`src/rtl/mips_mem_pkg.sv`:
```
// Shared definitions for the memory-side store/load helpers:
// access-size encodings, store controller state encoding and alignment rules.
package mips_mem_pkg;

    // Access size as presented by the control unit.
    localparam logic [1:0] SZ_WORD = 2'b00;
    localparam logic [1:0] SZ_HALF = 2'b01;
    localparam logic [1:0] SZ_BYTE = 2'b10;
    localparam logic [1:0] SZ_RSVD = 2'b11;  // reserved, behaves as a word

    // Store controller states.
    typedef enum logic [2:0] {
        ST_IDLE    = 3'd0,
        ST_RD_REQ  = 3'd1,
        ST_RD_WAIT = 3'd2,
        ST_WRITE   = 3'd3,
        ST_DONE    = 3'd4,
        ST_FAULT   = 3'd5
    } store_state_e;

    // True when the access needs a read-modify-write (byte or halfword).
    function automatic logic is_subword(input logic [1:0] size);
        return (size == SZ_HALF) || (size == SZ_BYTE);
    endfunction

    // True when the byte offset is illegal for the access size.
    function automatic logic is_misaligned(input logic [1:0] size,
                                           input logic [1:0] offset);
        logic bad;
        case (size)
            SZ_HALF: bad = offset[0];
            SZ_BYTE: bad = 1'b0;
            default: bad = (offset != 2'b00);
        endcase
        return bad;
    endfunction

endpackage

```
`src/rtl/store_lane_merge.sv`:
```
// Little-endian byte-lane merge: overlays the low byte/halfword of wdata onto
// an existing memory word at the given offset. Word accesses pass wdata through.
module store_lane_merge
    import mips_mem_pkg::*;
(
    input  logic [31:0] old_word,
    input  logic [31:0] wdata,
    input  logic [1:0]  size,
    input  logic [1:0]  offset,
    output logic [31:0] merged
);

    // Select the target lanes from wdata, keep the rest from the old word.
    always_comb begin
        // NOTE: default assignment first so every path drives merged -- no latch.
        merged = old_word;
        case (size)
            SZ_BYTE: begin
                case (offset)
                    2'd0:    merged[7:0]   = wdata[7:0];
                    2'd1:    merged[15:8]  = wdata[7:0];
                    2'd2:    merged[23:16] = wdata[7:0];
                    default: merged[31:24] = wdata[7:0];
                endcase
            end
            SZ_HALF: begin
                if (offset[1]) begin
                    merged[31:16] = wdata[15:0];
                end else begin
                    merged[15:0]  = wdata[15:0];
                end
            end
            default: merged = wdata;
        endcase
    end

endmodule

```
`src/rtl/store_merge_ctrl.sv`:
```
// Store controller between the multi-cycle control unit and unified memory.
// Word stores write directly; byte/halfword stores read the aligned word,
// merge the target lanes and write it back. Misaligned stores are rejected.
module store_merge_ctrl
    import mips_mem_pkg::*;
#(
    parameter int MEM_RD_LAT = 1,   // read latency in cycles, 1..4
    parameter int ADDR_W     = 32
) (
    input  logic              clk,
    input  logic              reset_n,
    input  logic              start,
    input  logic [1:0]        size,
    input  logic [ADDR_W-1:0] addr,
    input  logic [31:0]       wdata,
    input  logic [31:0]       mem_rdata,
    output logic [ADDR_W-1:0] mem_addr,
    output logic [31:0]       mem_wdata,
    output logic              mem_re,
    output logic              mem_we,
    output logic              busy,
    output logic              done,
    output logic              misaligned
);

    // Two bits cover a wait of up to four cycles (counts MEM_RD_LAT-1 down to 0).
    localparam int CNT_W = 2;

    store_state_e      state, state_nxt;
    logic [ADDR_W-1:0] addr_q;
    logic [1:0]        size_q;
    logic [31:0]       wdata_q;
    logic [31:0]       rdata_q;
    logic [CNT_W-1:0]  wait_cnt;
    logic [31:0]       merged;

    store_lane_merge u_merge (
        .old_word (rdata_q),
        .wdata    (wdata_q),
        .size     (size_q),
        .offset   (addr_q[1:0]),
        .merged   (merged)
    );

    // State register; reset aborts any store in flight.
    always_ff @(posedge clk or negedge reset_n) begin
        if (!reset_n) begin
            state <= ST_IDLE;
        end else begin
            // NOTE: non-blocking for all clocked state so every register sees pre-edge values.
            state <= state_nxt;
        end
    end

    // Request latch, read-wait counter and read-data capture.
    always_ff @(posedge clk or negedge reset_n) begin
        if (!reset_n) begin
            // NOTE: datapath registers are reset too, so nothing stale leaks out after an abort.
            addr_q   <= '0;
            size_q   <= '0;
            wdata_q  <= '0;
            rdata_q  <= '0;
            wait_cnt <= '0;
        end else begin
            if (state == ST_IDLE && start) begin
                addr_q  <= addr;
                size_q  <= size;
                wdata_q <= wdata;
            end
            if (state == ST_RD_REQ) begin
                wait_cnt <= CNT_W'(MEM_RD_LAT - 1);
            end
            if (state == ST_RD_WAIT) begin
                if (wait_cnt == '0) begin
                    rdata_q <= mem_rdata;
                end else begin
                    wait_cnt <= wait_cnt - 1'b1;
                end
            end
        end
    end

    // Next-state and output decode; outputs depend on state only.
    always_comb begin
        state_nxt  = state;
        mem_addr   = {addr_q[ADDR_W-1:2], 2'b00};
        mem_wdata  = '0;
        mem_re     = 1'b0;
        mem_we     = 1'b0;
        busy       = 1'b1;
        done       = 1'b0;
        misaligned = 1'b0;
        case (state)
            ST_IDLE: begin
                busy     = 1'b0;
                mem_addr = '0;
                if (start) begin
                    if (is_misaligned(size, addr[1:0])) begin
                        state_nxt = ST_FAULT;
                    end else if (is_subword(size)) begin
                        state_nxt = ST_RD_REQ;
                    end else begin
                        state_nxt = ST_WRITE;
                    end
                end
            end
            ST_RD_REQ: begin
                mem_re    = 1'b1;
                state_nxt = ST_RD_WAIT;
            end
            ST_RD_WAIT: begin
                if (wait_cnt == '0) begin
                    state_nxt = ST_WRITE;
                end
            end
            ST_WRITE: begin
                mem_we    = 1'b1;
                mem_wdata = merged;
                state_nxt = ST_DONE;
            end
            ST_DONE: begin
                done      = 1'b1;
                state_nxt = ST_IDLE;
            end
            ST_FAULT: begin
                misaligned = 1'b1;
                state_nxt  = ST_IDLE;
            end
            default: begin
                state_nxt = ST_IDLE;
            end
        endcase
    end

endmodule
```
`config.mk`:
```
export PLATFORM = ihp-sg13g2
export DESIGN_NAME = store_merge_ctrl
export DESIGN_NICKNAME = d
export VERILOG_FILES = /design/src/rtl/mips_mem_pkg.sv /design/src/rtl/store_lane_merge.sv /design/src/rtl/store_merge_ctrl.sv
export SDC_FILE = /design/constraint.sdc
export NUM_CORES = 1
export LEC_CHECK = 0
export ABC_CLOCK_PERIOD_IN_PS = 900
export BUFFER_PORTS_ARGS = -buffer_cell sg13g2_buf_2
export CORE_ASPECT_RATIO = 1.75
export CORE_UTILIZATION = 30
export CTS_CLUSTER_DIAMETER = 40
export DETAILED_ROUTE_END_ITERATION = 8
export PLACE_DENSITY = 0.55
export SLEW_MARGIN = 20
export SYNTH_ARGS = -nofsm -noshare
export SYNTH_HDL_FRONTEND = slang
export SYNTH_SLANG_ARGS = --single-unit
export TNS_END_PERCENT = 30
```
`constraint.sdc`:
```
create_clock -name clk -period 0.9 [get_ports clk]
set_input_delay 0.18 -clock clk [delete_from_list [all_inputs] [get_ports clk]]
set_output_delay 0.18 -clock clk [all_outputs]
set_load 0.02 [all_outputs]
```
==> results of run 1 <==
## logic make-up (layout without fill, tap and decap cells)
| family | count (synthesis) | in the layout | synth area share, % |
|---|---|---|---|
| DFF | 103 | 103 | 51.92 |
| buffers and inverters | 51 | 337 | 6.067 |
| AOI/OAI and AO/OA | 86 | 86 | 9.663 |
| and+or+nand+nor | 122 | 122 | 11.00 |
| muxes | 114 | 114 | 21.28 |
| other | 1 | 2 | 0.07467 |
## worst paths after layout
path	start	to	cells past startpoint
min reg2reg	addr_q[13]	addr_q[13]	1
min	addr[24]	addr_q[24]	2
max reg2reg	state[1]	addr_q[10]	7
min in group asynchronous	reset_n	addr_q[21]	2
max in group asynchronous	reset_n	addr_q[2]	3
max	addr_q[1]	mem_wdata[29]	6
## area by class of cell
cell class | instances | area (sq um)
fill | 1793 | 16960
sequential | 103 | 5059
multi-input combinational | 322 | 4449
timing repair buffer | 304 | 4378
clock buffer | 17 | 749.3
inverter | 7 | 67.13
clock inverter | 9 | 48.99
tie | 2 | 14.52
## state kept, by name, indices dropped and copies added, names as in the netlist
signal    flops
wdata_q      32
wait_cnt      2
size_q        2
rdata_q      32
addr_q       32
state         3
## synthesized netlist by cell type, types with 2 or more instances
master,instances,share of area (%)
nand2_1,33,2.5
buf_8,10,2.4
o21ai_1,5,0.47
a22oi_1,20,2.2
a21oi_1,35,3.3
buf_1,17,1.3
nand2b_1,12,1.1
a21o_1,10,1.3
mux2_1,114,21
a221oi_1,16,2.4
nor2b_1,40,3.7
nor2_1,5,0.37
nand3b_1,2,0.26
nor3_2,2,0.34
dfrbpq_1,103,52
inv_1,7,0.39
buf_4,7,1.0
and2_1,22,2.1
buf_2,10,0.93
## power by group through the flow
stage / Sequential, mW / Combinational, mW / Clock (mW)
finish: 10.4 / 13.7 / 4.09
global route: 10.6 / 14.5 / 4.36
CTS: 10.4 / 12.0 / 4.20
detailed placement: 10.3 / 10.5 / 0
global placement: 10.3 / 10.3 / 0
floorplan: 10.0 / 6.84 / 0
## layout by cell type (no fill, tap or decap), drive strengths merged, types with 9 or more instances in the layout
cell         count
mux2           114
a21o            10
nor2b           40
a21oi           35
and2            22
nand2b          12
a22oi           20
a221oi          16
inv             16
dfrbpq         103
buf            312
nand2           34
dlygate4sd3      9
## per-layer routing
layer	vias up	part of all wire, %	GRT usage [%]
Metal1	2332	-	-
Metal2	2131	55	18.15
Metal3	90	42	10.69
Metal4	0	2.7	0.2018
Metal5	-	0	0
## worst max-delay path: cells and delay by family, from the launching register on
family	cells	cell delay, ns
buffers and inverters	3	0.26
multiplexers	1	0.15
AO/OA/AOI/OAI	2	0.32
flip-flops	1	0.21
## repair_timing
action	in CTS	in global routing
setup endpoints to repair	162	167
setup buffers	8	4
hold buffers	0	9
pin swaps	69	37
hold endpoints to repair	0	9
resized for setup	106	64
==> summary.md, run 1 <==
| Metric | Value |
|---|---|
| Status | `complete, but fails checks` |
| Violated checks | `fanout limit, setup timing` |
| Leak | `1220 nW` |
| Internal power | `20.25 mW` |
| Cell chain of the critical path | `buf_8 -> buf_16 -> mux2_1 -> a221oi_1 -> a21oi_2 -> buf_8` |
| Area of all placed cells without fillers | `14770 sq um` |
| Setup skew after layout | `0.01984 ns` |
| Part of the cycle the worst path needs | `156.4%` |
| Half-perimeter wire length after placement | `19.78 mm` |
| Combinational cell fraction of total power | `48.7%` |
| Setup TNS | `-38.82 ns` |
| Post-Synthesis Cell Area | `9720 sq um` |
| Area of the die | `46720 sq um` |
| Setup violations, final | `166` |
| Slew of the pin with the lowest slew margin | `0.1954 ns` |
| Setup repair after global routing missed its margin | `yes` |
| Initial Utilization | `30.64%` |
| Sum of internal, switching and leakage power | `28.12 mW` |
| Reported max-cap violation count | `0` |
| Maximum resistive drop on vdd | `0.1035 V` |
| Final hold violation count | `0` |
| Gate Count Post-Synth | `477` |
| Post-route core utilization | `46.55%` |
| Flop2flop setup slack | `-0.16 ns` |
| Layout cell share with drive strength beyond 1 | `47.77%` |
| Required @ worst endpoint | `0.72 ns` |
| CTS tree | `done` |
| Total length of routed Metal4 wires | `666 microns` |
| Pin count of the biggest net entering global routing | `17` |
| Post-layout net count | `858` |
| First-pass GRT wire length | `35.65 mm` |
| CTS sink count | `103` |
| Core footprint | `31720 sq um` |
| Number of tap instances | `0` |
| Worst setup path category | `register to primary output` |
| Number of placement rows | `62` |
| PortBufs | `167` |
| Switching Share | `27.99%` |
| Cell with the largest stage delay on the worst path | `dfrbpq_2` |
| Cell area after placement | `12320 sq um` |
| PnR worst setup slack | `-0.5072 ns` |
| Diode count | `0` |
| Worst rel slew slack | `92.21%` |
| Clk pin slew, worst setup/hold paths | `0.03 ns` |
| Flip-flop cell with the highest count after synthesis | `dfrbpq_1` |
| Average vias per placed instance | `5.959` |
| Final routed DRC violation total | `0` |
| Metal2 WL | `13.80 mm` |
| Maximum fanout along the worst path | `6` |
| Area growth from synthesis to final layout | `51.91%` |
| Path category of the worst min-delay check | `input port to register` |
| Clock insertion delay at the later pin of the skew report | `0.31 ns` |
| Violation count after the first detailed-route iteration | `256` |
| RePlAce Congestion | `0.5605` |
| Layout Cells excl Fill | `764` |
| Worst setup slack before clock tree synthesis | `-0.2453 ns` |
| I/O pin count | `170` |
| Total clock buffers created by CTS | `17` |
| Pwr dens | `1905 nW/um^2` |
| CTS H-tree lvls | `4` |
| Tot GR Track Use | `7.076%` |
| Highest clock rate | `710.6 MHz` |
| Die H | `273.1 microns` |
| Reported net switching power | `7.873 mW` |
| Post-synthesis average cell area | `20.38 sq um` |
| Number of warnings reported in the yosys synthesis log | `1` |
| Post-synthesis register bit count | `103` |
| Via count of the first global-routing pass | `4700` |
| Buffer cell driving the clock tree root | `buf_8` |
| Metal3 routed wirelength | `10.58 mm` |
| Cell with the most instances on the worst path | `buf_8` |
| Dpl cells | `717` |
| Horizontal die dimension | `171.1 microns` |
| Crit-path max cell delay | `0.21 ns` |
| CP arrival | `1.23 ns` |
| Antenna-violating nets left | `0` |
| WL final | `25.04 mm` |
| Remaining global-route overflow | `0` |
| Avg WL per Cell | `32.78 microns` |
| Portion of total power attributed to sequential cells | `36.8%` |
| Clock Power Share | `14.5%` |
| Hold WS | `0.06285 ns` |
| Maximum count of clock buffers along a single path | `2` |
| Number of max-slew violations in the final report | `0` |
| Setup crit start kind | `register` |
| Number of detailed-route iterations in the first pass | `5` |
| Kind of end point of the critical path | `primary output` |
| Minimum period implied by the final worst setup slack | `1.407 ns` |
| Number of antenna violations at the first check in global routing | `0` |
| Count of unique library cells instantiated by Yosys | `26` |
| Max-fanout violation count | `1` |
| Fraction of the yosys area taken by sequential cells | `51.92%` |
| Total vias in the final route | `4553` |
Note: power is estimated with default switching activity, not from simulation.
==> inputs of run 2 (changes only) <==
ABC_AREA = 1   (was default)
==> summary.md, run 2 <==
| Metric | Value |
|---|---|
| Pwr dens | `1866 nW/um^2 (-2.0%)` |
| Layout Cells excl Fill | `830 (+8.6%)` |
| Antenna-violating nets left | `0 (unchanged)` |
| Hold WS | `0.05606 ns (-0.006789 ns)` |
| Area of the die | `47380 sq um (+1.4%)` |
| CTS H-tree lvls | `4 (unchanged)` |
| Gate Count Post-Synth | `539 (+13%)` |
| Cell with the most instances after synthesis | `dfrbpq_1` |
| Setup repair after global routing missed its margin | `yes` |
| Worst setup slack before clock tree synthesis | `-0.2211 ns (+0.02413 ns)` |
| CTS tree | `done` |
| Number of tap instances | `0 (unchanged)` |
| Post-layout net count | `924 (+7.7%)` |
| Slew of the pin with the lowest slew margin | `0.2382 ns (+0.04283 ns)` |
| First-pass GRT wire length | `36.69 mm (+2.9%)` |
| Leak | `1263 nW (+3.5%)` |
| Post-synthesis register bit count | `103 (unchanged)` |
| Sum of internal, switching and leakage power | `27.04 mW (-3.9%)` |
| Registers with the highest flip-flop counts | `addr_q: 32 flops, rdata_q: 32 flops, wdata_q: 32 flops` |
| Part of the cycle the worst path needs | `157.4% (+1.1 points)` |
| Initial Utilization | `30.34% (-0.30 points)` |
| PnR worst setup slack | `-0.5168 ns (-0.009561 ns)` |
| Number of detailed-route iterations in the first pass | `4 (-1)` |
| Number of warnings reported in the yosys synthesis log | `1 (unchanged)` |
| Top cell types by occurrence after synthesis | `103 x dfrbpq_1, 92 x mux2_1, 74 x nand2_1` |
| Worst rel slew slack | `90.50% (-1.7 points)` |
| Count of unique library cells instantiated by Yosys | `25 (-3.8%)` |
| Clk pin slew, worst setup/hold paths | `0.03 ns (about the same)` |
| Required @ worst endpoint | `0.72 ns (about the same)` |
| Cell chain of the critical path | `inv_2 -> nand3_1 -> buf_4 -> nand2_2 -> nand2_2 -> buf_8 -> o21ai_1 -> nor2_2 -> buf_8` |
| Area of all placed cells without fillers | `14490 sq um (-1.9%)` |
| Via count of the first global-routing pass | `4924 (+4.8%)` |
| Total clock buffers created by CTS | `17 (unchanged)` |
| Setup skew after layout | `0.006729 ns (-0.01311 ns)` |
| Maximum resistive drop on vdd | `0.03548 V (-66%)` |
| Layout cell share with drive strength beyond 1 | `46.99% (-0.79 points)` |
| Setup crit start kind | `register` |
| Final hold violation count | `0 (unchanged)` |
| Total vias in the final route | `4505 (-1.1%)` |
| Post-route core utilization | `44.47% (-2.1 points)` |
| Setup TNS | `-45.58 ns (-6.756 ns)` |
| Dpl cells | `788 (+9.9%)` |
| Fraction of the yosys area taken by sequential cells | `51.05% (-0.87 points)` |
| CP arrival | `1.24 ns (about the same)` |
| Worst setup path category | `register to primary output` |
| Violation count after the first detailed-route iteration | `157 (-39%)` |
| Cell type contributing the most total cell area after synthesis | `dfrbpq_1` |
| Violated checks | `fanout limit, setup timing` |
| Most frequent standard cell in the layout excluding fill and tap cells | `buf_2` |
| Number of placement rows | `63 (+1.6%)` |
| Remaining global-route overflow | `0 (unchanged)` |
| Setup violations, final | `170 (+2.4%)` |
| Kind of end point of the critical path | `primary output` |
| Leading post-synthesis cells by cell area | `dfrbpq_1 51%, mux2_1 17%, nand2_1 5.4%` |
| Post-synthesis average cell area | `18.34 sq um (-10%)` |
| Most frequent cells in the layout | `143 x buf_2, 96 x dfrbpq_1, 92 x mux2_1` |
| I/O pin count | `170 (unchanged)` |
| Final routed DRC violation total | `0 (unchanged)` |
| Core footprint | `32580 sq um (+2.7%)` |
| Clock insertion delay at the later pin of the skew report | `0.30 ns (about the same)` |
| Tot GR Track Use | `7.147% (+0.071 points)` |
| Reported max-cap violation count | `0 (unchanged)` |
| Hold-fix buffers at CTS | `0 (unchanged)` |
| Number of antenna violations at the first check in global routing | `0 (unchanged)` |
| Highest clock rate | `705.8 MHz (-0.67%)` |
| Average vias per placed instance | `5.428 (-8.9%)` |
| Cell area after placement | `12370 sq um (+0.43%)` |
| Post-Synthesis Cell Area | `9885 sq um (+1.7%)` |
| Horizontal die dimension | `172.2 microns (+0.67%)` |
| CTS sink count | `103 (unchanged)` |
| Crit-path max cell delay | `0.18 ns (-0.03 ns)` |
| Avg WL per Cell | `30.48 microns (-7.0%)` |
| Maximum fanout along the worst path | `7 (+1)` |
| Flip-flop cell with the highest count after synthesis | `dfrbpq_1` |
| RePlAce Congestion | `0.5340 (-4.7%)` |
| Pin count of the biggest net entering global routing | `17 (unchanged)` |
| Max-fanout violation count | `1 (unchanged)` |
| Diode count | `0 (unchanged)` |
| WL final | `25.30 mm (+1.0%)` |
| Status | `complete, but fails checks` |
| Top cell type's share of synthesized area | `51.05% (-0.87 points)` |
| Minimum period implied by the final worst setup slack | `1.417 ns (+0.009561 ns)` |
| Die H | `275.1 microns (+0.74%)` |
| Buffer cell driving the clock tree root | `buf_8` |
| Path category of the worst min-delay check | `input port to register` |
| PortBufs | `167 (unchanged)` |
| Half-perimeter wire length after placement | `20.29 mm (+2.6%)` |
| Area growth from synthesis to final layout | `46.57%` |
| Number of max-slew violations in the final report | `0 (unchanged)` |
| Maximum count of clock buffers along a single path | `2 (unchanged)` |
| Cell with the largest stage delay on the worst path | `dfrbpq_2` |
==> run 2: cell types whose count changed in the layout (fill, tap and decap cells not counted), moves of 15 or more <==
| cell | change |
|---|---|
| nor2_2 | +30 |
| a21oi_2 | -29 |
| nor2_1 | +36 |
| buf_8 | -15 |
| and2_1 | -19 |
| nand2_1 | +51 |
| mux2_1 | -22 |
| a22oi_1 | -19 |
| a221oi_1 | -16 |
==> run 2: path summary, 6_finish.rpt <==
path	startpoint	slack, ns	to	cells after the start
max	size_q[1]	-0.52	mem_wdata[4]	9
min	mem_rdata[14]	0.06	rdata_q[14]	3
min in group asynchronous	reset_n	0.18	wdata_q[26]	2
max in group asynchronous	reset_n	0.41	wait_cnt[1]	3
min reg2reg	wait_cnt[1]	0.28	wait_cnt[1]	2
max reg2reg	state[0]	-0.24	addr_q[12]	10
==> run 2: cell families after synthesis <==
logic type	synth area share, %
simple gates	23.95
flops	51.05
mux	16.89
buf+inv	5.947
compound gates	1.945
xor+xnor	0.1468
other cells	0.07342
==> run 2: timing repair <==
item | CTS | global route
pin swaps | 8 | 12
setup buffers | 9 | 8
setup endpoints to repair | 167 | 170
gates resized for setup | 70 | 76
==> run 2: worst max-delay path, delay by kind of cell (launching register included) <==
family,cells,cell delay (ns)
buffers and inverters,4,0.34
AND/OR/NAND/NOR,4,0.31
flip-flops,1,0.18
AO/OA/AOI/OAI,1,0.10
==> run 2: layout make-up <==
cell class,count,area (sq um)
fill,1958,18090
timing repair buffer,293,3983
clock buffer,17,749.3
sequential,103,5059
multi-input combinational,387,4507
inverter,19,127.0
clock inverter,9,48.99
tie,2,14.52
==> run 2: routing by layer <==
layer / track usage, % / wire length [microns] / vias to the layer above / share of wire (%)
Metal5: 0 / 0 / - / 0
Metal4: 0 / 337 / 0 / 1.3
Metal3: 10.56 / 10260 / 51 / 41
Metal2: 18.71 / 14700 / 2044 / 58
Metal1: - / - / 2410 / -
==> run 2: where the power goes <==
| part | internal, mW | switching (mW) | total (mW) |
|---|---|---|---|
| clock | 2.69 | 1.42 | 4.11 |
| combinational | 7.32 | 5.21 | 12.5 |
| sequential | 9.35 | 1.05 | 10.4 |
==> inputs of run 3 (changes only) <==
HOLD_SLACK_MARGIN = 0.08   (was default)
==> summary.md, run 3 (synthesis results as in run 2) <==
| Metric | Value |
|---|---|
| Cell with the largest stage delay on the worst path | `dfrbpq_2` |
| Core footprint | `32580 sq um (unchanged)` |
| CP arrival | `1.25 ns (about the same)` |
| Average vias per placed instance | `5.340 (-1.6%)` |
| Max-fanout violation count | `1 (unchanged)` |
| Slew of the pin with the lowest slew margin | `0.2354 ns (-0.002815 ns)` |
| Number of antenna violations at the first check in global routing | `0 (unchanged)` |
| Layout Cells excl Fill | `923 (+11%)` |
| Die H | `275.1 microns (unchanged)` |
| Horizontal die dimension | `172.2 microns (unchanged)` |
| First-pass GRT wire length | `38.67 mm (+5.4%)` |
| Maximum resistive drop on vdd | `0.04888 V (+38%)` |
| I/O pin count | `170 (unchanged)` |
| Final routed DRC violation total | `0 (unchanged)` |
| Top delay family on crit path | `buffers and inverters` |
| PnR worst setup slack | `-0.5270 ns (-0.01016 ns)` |
| Reported max-cap violation count | `0 (unchanged)` |
| Number of placement rows | `63 (unchanged)` |
| Worst setup path category | `register to primary output` |
| CTS tree | `done` |
| Diode count | `0 (unchanged)` |
| Minimum period implied by the final worst setup slack | `1.427 ns (+0.01016 ns)` |
| Initial Utilization | `30.34% (unchanged)` |
| Status | `complete, but fails checks` |
| Avg WL per Cell | `28.60 microns (-6.2%)` |
| Most frequent cells in the layout | `143 x buf_2, 96 x dfrbpq_1, 95 x dlygate4sd3_1` |
| Final hold violation count | `0 (unchanged)` |
| Area growth from synthesis to final layout | `62.15%` |
| Number of max-slew violations in the final report | `0 (unchanged)` |
| Post-route core utilization | `49.20% (+4.7 points)` |
| Reported net switching power | `7.782 mW (+1.4%)` |
| Maximum count of clock buffers along a single path | `2 (unchanged)` |
| Crit-path max cell delay | `0.18 ns (about the same)` |
| Internal power | `19.57 mW (+1.1%)` |
| Leak | `1207 nW (-4.4%)` |
| Tot GR Track Use | `7.419% (+0.27 points)` |
| Remaining global-route overflow | `0 (unchanged)` |
| Antenna-violating nets left | `0 (unchanged)` |
| Pwr dens | `1707 nW/um^2 (-8.5%)` |
| Switching Share | `28.44% (+0.062 points)` |
| Portion of total power attributed to sequential cells | `38.1% (-0.4 points)` |
| Setup repair after global routing missed its margin | `yes` |
| Post-layout net count | `1017 (+10%)` |
| Total vias in the final route | `4929 (+9.4%)` |
| Via count of the first global-routing pass | `5334 (+8.3%)` |
| Layout cell share with drive strength beyond 1 | `42.36% (-4.6 points)` |
| Most frequent standard cell in the layout excluding fill and tap cells | `buf_2` |
| Clock insertion delay at the later pin of the skew report | `0.30 ns (about the same)` |
| Registers with the highest flip-flop counts | `addr_q: 32 flops, rdata_q: 32 flops, wdata_q: 32 flops` |
| Setup violations, final | `164 (-3.5%)` |
| RePlAce Congestion | `0.5340 (unchanged)` |
| PortBufs | `167 (unchanged)` |
| Area of the die | `47380 sq um (unchanged)` |
| Setup crit start kind | `register` |
| WL final | `26.40 mm (+4.3%)` |
| Dpl cells | `788 (unchanged)` |
| Combinational cell fraction of total power | `46.9% (+0.6 points)` |
| Setup skew after layout | `0.006896 ns (+0.0001663 ns)` |
| Half-perimeter wire length after placement | `20.29 mm (unchanged)` |
| CTS H-tree lvls | `4 (unchanged)` |
| Cell chain of the critical path | `inv_2 -> nand3_1 -> buf_4 -> nand2_2 -> nand2_2 -> buf_8 -> o21ai_1 -> nor2_2 -> buf_8` |
| Number of tap instances | `0 (unchanged)` |
| Number of detailed-route iterations in the first pass | `4 (unchanged)` |
| CTS sink count | `103 (unchanged)` |
| Violated checks | `fanout limit, setup timing` |
| Maximum fanout along the worst path | `7 (unchanged)` |
| Worst rel slew slack | `90.61% (+0.11 points)` |
| WP buf/inv | `4 (unchanged)` |
| Violation count after the first detailed-route iteration | `189 (+20%)` |
| Clk pin slew, worst setup/hold paths | `0.03 ns (about the same)` |
| Part of the cycle the worst path needs | `158.6% (+1.1 points)` |
| Total clock buffers created by CTS | `17 (unchanged)` |
| Kind of end point of the critical path | `primary output` |
| Pin count of the biggest net entering global routing | `17 (unchanged)` |
| Required @ worst endpoint | `0.72 ns (about the same)` |
| Buffer cell driving the clock tree root | `buf_8` |
| Highest clock rate | `700.8 MHz (-0.71%)` |
| Clock Power Share | `15.0% (-0.2 points)` |
| Path category of the worst min-delay check | `input port to register` |
run 3: cell types whose count changed in the layout (fill, tap and decap cells not counted):
cell and change:
nor2b_2 +1, dlygate4sd3_1 +95, buf_1 -2, nor2b_1 -1
run 3: final cells by class:
type / instances / area [sq um]
Timing Repair Buffer: 386 / 5519
Multi-Input combinational cell: 387 / 4511
Inverter: 19 / 127.0
Tie cell: 2 / 14.52
Clock buffer: 17 / 749.3
Clock inverter: 9 / 48.99
Fill cell: 1828 / 16550
Sequential cell: 103 / 5059
run 3: repair_timing:
item,4_1_cts,5_1_grt
gates resized for setup,70,79
pin swaps,8,12
hold buffers,88,7
hold endpoints to repair,88,7
endpoints found under the setup margin,167,170
setup buffers,9,6
run 3: final timing paths:
| kind | endpoint | startpoint | slack, ns | depth (start not counted) |
|---|---|---|---|---|
| setup / recovery | mem_wdata[4] | size_q[1] | -0.53 | 9 |
| hold / removal | rdata_q[19] | mem_rdata[19] | 0.10 | 2 |
| setup reg to reg | addr_q[30] | state[0] | -0.19 | 9 |
| hold reg to reg | wait_cnt[1] | wait_cnt[1] | 0.28 | 2 |
| max in group asynchronous | wait_cnt[1] | reset_n | 0.42 | 3 |
| min in group asynchronous | wdata_q[26] | reset_n | 0.18 | 2 |
run 3: metrics by stage:
step / area, sq um / setup slack [ns] / hold WS (ns) / TNS, ns / total power [mW]
after floorplan: 9970 / -0.09181 / 0.2457 / -3.319 / 16.65
after global placement: 12370 / -0.2170 / 0.2564 / -18.68 / 20.14
after detailed placement: 12370 / -0.2211 / 0.2704 / -21.26 / 20.31
after CTS: 15260 / -0.5243 / 0.08004 / -39.17 / 25.98
after global routing: 16030 / -0.6381 / 0.08177 / -53.06 / 28.76
final: 16030 / -0.5270 / 0.1033 / -40.25 / 27.36
run 3: power by group through the flow:
stage               combinational (mW)  clock [mW]  sequential (mW)
floorplan                         6.62           0             10.0
global route                      13.7        4.39             10.6
global placement                  9.77           0             10.4
detailed placement                9.87           0             10.4
finish                            12.8        4.10             10.4
CTS                               11.3        4.22             10.4
run 3: routing by layer:
layer   GRT usage [%]  vias to the layer above  wire length [microns]
Metal1              -                     2600                      -
Metal2          19.55                     2263                  15650
Metal5              0                        -                      0
Metal4              0                        0                    395
Metal3          10.86                       66                  10350
run 3: worst reg2reg max path, stage delays in order (launching register included):
cell      delay, ns
dfrbpq_2       0.19
buf_8          0.07
nor2_2         0.06
nand2_2        0.08
inv_4          0.05
buf_8          0.07
nand2_2        0.08
buf_2          0.12
buf_8          0.10
mux2_1         0.14
